`config.mk`:
```
export PLATFORM = asap7
export DESIGN_NAME = classical_multiplier
export DESIGN_NICKNAME = d
export VERILOG_FILES = /design/src/rtl/classical_mult_pkg.sv /design/src/rtl/classical_pp_gen.sv /design/src/rtl/classical_multiplier.sv
export SDC_FILE = /design/constraint.sdc
export NUM_CORES = 2
export LEC_CHECK = 0
export ABC_AREA = 1
export CORE_ASPECT_RATIO = 1.2
export CORE_MARGIN = 2
export CORE_UTILIZATION = 62
export CORNER = BC
export CTS_CLUSTER_SIZE = 20
export DETAILED_ROUTE_END_ITERATION = 10
export DONT_BUFFER_PORTS = 1
export PLACE_DENSITY = 0.84
export SETUP_SLACK_MARGIN = 50.0
export SYNTH_ARGS = -nofsm -noshare
export SYNTH_HDL_FRONTEND = slang
export SYNTH_SLANG_ARGS = --single-unit
export TNS_END_PERCENT = 1
```
`constraint.sdc`:
```
# times in ps, capacitances in fF
create_clock -name clk -period 1010 [get_ports clk]
set_clock_uncertainty 5 [all_clocks]
set_input_delay 202 -clock clk [delete_from_list [all_inputs] [get_ports clk]]
set_output_delay 202 -clock clk [all_outputs]
set_load 10 [all_outputs]
```
`src/rtl/classical_mult_pkg.sv`:
```
`default_nettype none
// ============================================================================
// Module      : classical_mult_pkg
// Description : Shared widths, types and latency for the classical
//               (schoolbook) 32x32->64 unsigned multiplier.
//               LATENCY follows the CLASSICAL_MULT_PIPE_EN build macro.
// Revision    : 1.0  initial release
// ============================================================================
package classical_mult_pkg;

   localparam int OPW   = 32;
   localparam int PRODW = 64;

   typedef logic [OPW-1:0]   operand_t;
   typedef logic [PRODW-1:0] product_t;

`ifdef CLASSICAL_MULT_PIPE_EN
   localparam int LATENCY = 2;
`else
   localparam int LATENCY = 1;
`endif

endpackage : classical_mult_pkg
`default_nettype wire

```
`src/rtl/classical_pp_gen.sv`:
```
`default_nettype none
// ============================================================================
// Module      : classical_pp_gen
// Description : Combinational partial-product generator. Row i is the
//               zero-extended multiplicand shifted left by i when multiplier
//               bit i is set, otherwise zero.
// Revision    : 1.0  initial release
// ============================================================================
module classical_pp_gen
   import classical_mult_pkg::*;
(
   input  logic [OPW-1:0]            i_a,
   input  logic [OPW-1:0]            i_b,
   output logic [OPW-1:0][PRODW-1:0] o_pp
);

   product_t w_a_ext;

   assign w_a_ext = {{(PRODW-OPW){1'b0}}, i_a};

   // One shifted, gated copy of the multiplicand per multiplier bit
   for (genvar i = 0; i < OPW; i++) begin : g_pp
      assign o_pp[i] = i_b[i] ? (w_a_ext << i) : '0;
   end

endmodule : classical_pp_gen
`default_nettype wire

```
`src/rtl/classical_multiplier.sv`:
```
`default_nettype none
// ============================================================================
// Module      : classical_multiplier
// Description : Unsigned 32x32->64 shift-and-add multiplier. 32 partial
//               products are reduced by a 5-level balanced adder tree
//               (16->8->4->2->1) into a registered product. Datapath
//               registers load every cycle; out_valid qualifies ans.
//               Build macro CLASSICAL_MULT_PIPE_EN inserts a register after
//               tree level 3 (latency 2 instead of 1).
// Revision    : 1.0  initial release
// ============================================================================
module classical_multiplier
   import classical_mult_pkg::*;
(
   input  logic             clk,
   input  logic             rst,
   input  logic             in_valid,
   input  logic [OPW-1:0]   a,
   input  logic [OPW-1:0]   b,
   output logic             out_valid,
   output logic [PRODW-1:0] ans
);

   logic [OPW-1:0][PRODW-1:0] w_pp;
   product_t                  w_l1   [16];
   product_t                  w_l2   [8];
   product_t                  w_l3   [4];
   product_t                  w_l3_q [4];
   product_t                  w_l4   [2];
   product_t                  w_l5;
   product_t                  r_ans;
   logic [LATENCY-1:0]        r_vld;

   classical_pp_gen u_pp_gen (
      .i_a  (a),
      .i_b  (b),
      .o_pp (w_pp)
   );

   // Tree levels 1-3: 32 -> 16 -> 8 -> 4 partial sums
   for (genvar i = 0; i < 16; i++) begin : g_l1
      assign w_l1[i] = w_pp[2*i] + w_pp[2*i+1];
   end
   for (genvar i = 0; i < 8; i++) begin : g_l2
      assign w_l2[i] = w_l1[2*i] + w_l1[2*i+1];
   end
   for (genvar i = 0; i < 4; i++) begin : g_l3
      assign w_l3[i] = w_l2[2*i] + w_l2[2*i+1];
   end

`ifdef CLASSICAL_MULT_PIPE_EN
   product_t r_l3 [4];

   // Mid-tree register stage holding the four level-3 sums
   always_ff @(posedge clk) begin
      if (rst) begin
         for (int i = 0; i < 4; i++) r_l3[i] <= '0;
      end else begin
         for (int i = 0; i < 4; i++) r_l3[i] <= w_l3[i];
      end
   end

   assign w_l3_q = r_l3;

   // Two-deep valid chain matching the two datapath register stages
   always_ff @(posedge clk) begin
      if (rst) r_vld <= '0;
      else     r_vld <= {r_vld[0], in_valid};
   end
`else
   assign w_l3_q = w_l3;

   // Single-stage valid delay matching the output register
   always_ff @(posedge clk) begin
      if (rst) r_vld <= '0;
      else     r_vld <= in_valid;
   end
`endif

   // Tree levels 4-5: 4 -> 2 -> 1; carry out of bit 63 cannot occur
   for (genvar i = 0; i < 2; i++) begin : g_l4
      assign w_l4[i] = w_l3_q[2*i] + w_l3_q[2*i+1];
   end
   assign w_l5 = w_l4[0] + w_l4[1];

   // Output register loads every cycle; only reset overrides it
   always_ff @(posedge clk) begin
      if (rst) r_ans <= '0;
      else     r_ans <= w_l5;
   end

   assign ans       = r_ans;
   assign out_valid = r_vld[LATENCY-1];

endmodule : classical_multiplier
`default_nettype wire

```
==> run summary <==
Syn Nets - 6055
Outcome - completed
CP required - 1035 ps
WL/cell - 1.935 um
Post-Route WL - 10090 um
Residual DRC count - 0
Yosys top cell area share - 0.3499
Seq/Total Area, Yosys - 0.03713
Worst-path clk slew - 12 ps
Total CTS buffers - 9
Max-slew headroom - 0.1941
Area leader, netlist - FAx1
Pre-antenna DRT Iters - 5
DRT iter0 DRCs - 807
CTS H-tree lvls - 3
Synth Register Bits - 65
M4 wire length - 1577 um
Hold Startpoint - in_valid
MaxCap Viol Count - 0
Setup TNS - 0 ps
CP dominant cell by count - FAx1
Initial Util - 0.6290
Wire length of the first global-routing pass - 16960 um
Final Hold Viols - 0
Max Root-Sink Buffers - 2
Post-cts repair resize count - 0
Hold Crit Class - input pin to register
Layout fillers - 4257
Finished Cell Area - 506.8 um2
WL M2 - 2789 um
Netlist cell types - 36
CP Capture Type - register
Total grt overflow - 0
Async SR Flop Fraction - 0
Min-Delay Endpoint - out_valid
Max Slew Vio Count - 0
Crit path launch type - input pin
YS warnings - 1
Die ar. - 0.001070 mm2
Die width - 30.19 um
Core ar. - 811.5 um2
Most frequent cell after synthesis - INVx1
Die Y - 35.43 um
CP Class - input pin to register
WHS Path Cells - 1
Post CTS Setup Buffer Count - 0
Crit Path Max Fanout - 33
Total GRT Usage - 0.1188
Largest net degree at the start of global routing - 37
Antenna diodes - 0
Arrival time worst endpoint - 882 ps
Vias in the first global route - 35205
Via count - 34064
Half-perimeter wire length after placement - 8779 um
Setup Viol. Count Final - 0
Worst Tran Pin Value - 257.9 ps
GP Congestion - 0.6182
Post-DRT Antenna Nets - 0
Slowest stage delay, CP - 70 ps
RSZ-0062 raised after global routing - false
Fmax - 1167 MHz
CTS Sinks - 65
Share of cells above drive strength 1 - 0.2947
Row cnt - 115
M3 WL - 5442 um
Primary FF master, synth - DFFHQNx1
Most frequent cells after synthesis - INVx1, AND2x2, FAx1
Dpl cell area - 503.9 um2
Layout Nets - 5864
Final Cycle Share - 0.8486
Number of port buffers - 0
Number of hold buffers added after cts - 0
Critical-path top delay cell - FAx1
Synth Instances - 5113
Mapped Area - 510.4 um2
Final Critical Period - 857.1 ps
Layout area overhead - -0.7198%
CTS tree - built
I/O pin count - 132
Via density - 6.532
Mapped Avg Cell Area - 0.09983 um2
Root Buffer - BUFx8
Synth area leaders - FAx1, AND2x2, INVx1
[through the flow]
step / utilization / cells / hold slack [ps] / setup WS [ps]
floorplan: - / 5113 / 199.2 / 131.1
global route: 0.6245 / 5215 / 154.4 / 130.3
finish: 0.6245 / 5215 / 157.1 / 152.9
CTS: 0.6245 / 5215 / 154.1 / 166.4
detailed placement: 0.6209 / 5199 / 199.8 / 119.9
global placement: 0.6209 / 5199 / 199.3 / 134.7
[cell usage in the layout (no fill, tap or decap), types with 3 or more instances in the layout]
master	count
INVx1	1780
AND2x2	1109
FAx1	875
XOR2x2	233
NOR2x1	167
NAND2x1	150
AO21x1	127
AOI21x1	97
AND3x1	86
OAI21x1	73
DFFHQNx1	65
OA21x2	38
AO32x1	22
XNOR2x2	20
NAND3x1	10
XOR2x1	9
NAND2x2	9
BUFx8	9
NOR2x2	8
INVx2	6
OA211x2	5
NOR3x1	5
OR2x2	3
AO221x1	3
[worst max path at each step]
stage	startpoint	end	slack (ps)	cells past startpoint
2_1_floorplan	a[0]	ans[53]	131	31
3_3_place_gp	a[7]	ans[53]	135	27
3_5_place_dp	a[8]	ans[53]	120	27
4_1_cts	a[8]	ans[53]	166	27
5_1_grt	a[8]	ans[53]	130	27
6_report	a[7]	ans[53]	153	27
[flip-flops by register name, summed over array words and instances (netlist names)]
signal	flops
ans	64
out_valid	1
[area by class of cell]
class	instances	area, um2	area share
multi-input combinational	3059	398.3	0.7859
inverter	1787	78.28	0.1545
sequential	65	18.95	0.03740
tap	288	8.398	0.01657
clock buffer	11	2.129	0.004201
clock inverter	5	0.7290	0.001439
[cells by family (layout without fill, tap and decap cells)]
kind of cell             count (synthesis)  in the layout  share of synthesized area
buffers and inverters                 1989           1803                     0.1826
flip-flops                              65             65                    0.03713
AND/OR/NAND/NOR                       1552           1552                     0.2709
AO/OA/AOI/OAI                          368            368                    0.07629
XOR/XNOR                               263            263                    0.08292
adder cells (fa/ha/maj)                876            876                     0.3502
[routing by layer]
metal  global-route usage  vias up  part of all wire
M5                0.01985        2             0.027
M3                 0.2628     2643              0.54
M6              0.0008614        0           0.00079
M1                      -    11750                 -
M4                0.03497      184              0.16
M7                      0        -                 0
M2                 0.2567    19485              0.28
[critical path, delay by kind of cell]
| family | cells | cell delay [ps] |
|---|---|---|
| AOI/OAI and AO/OA | 7 | 111 |
| xor gates and xnor gates | 2 | 65 |
| adders and majority gates | 6 | 289 |
| buffers and inverters | 5 | 77 |
| and+or+nand+nor | 7 | 113 |
Power is not shown: default switching activity piles up to over one toggle a cycle in this logic, so the estimate is an artifact.
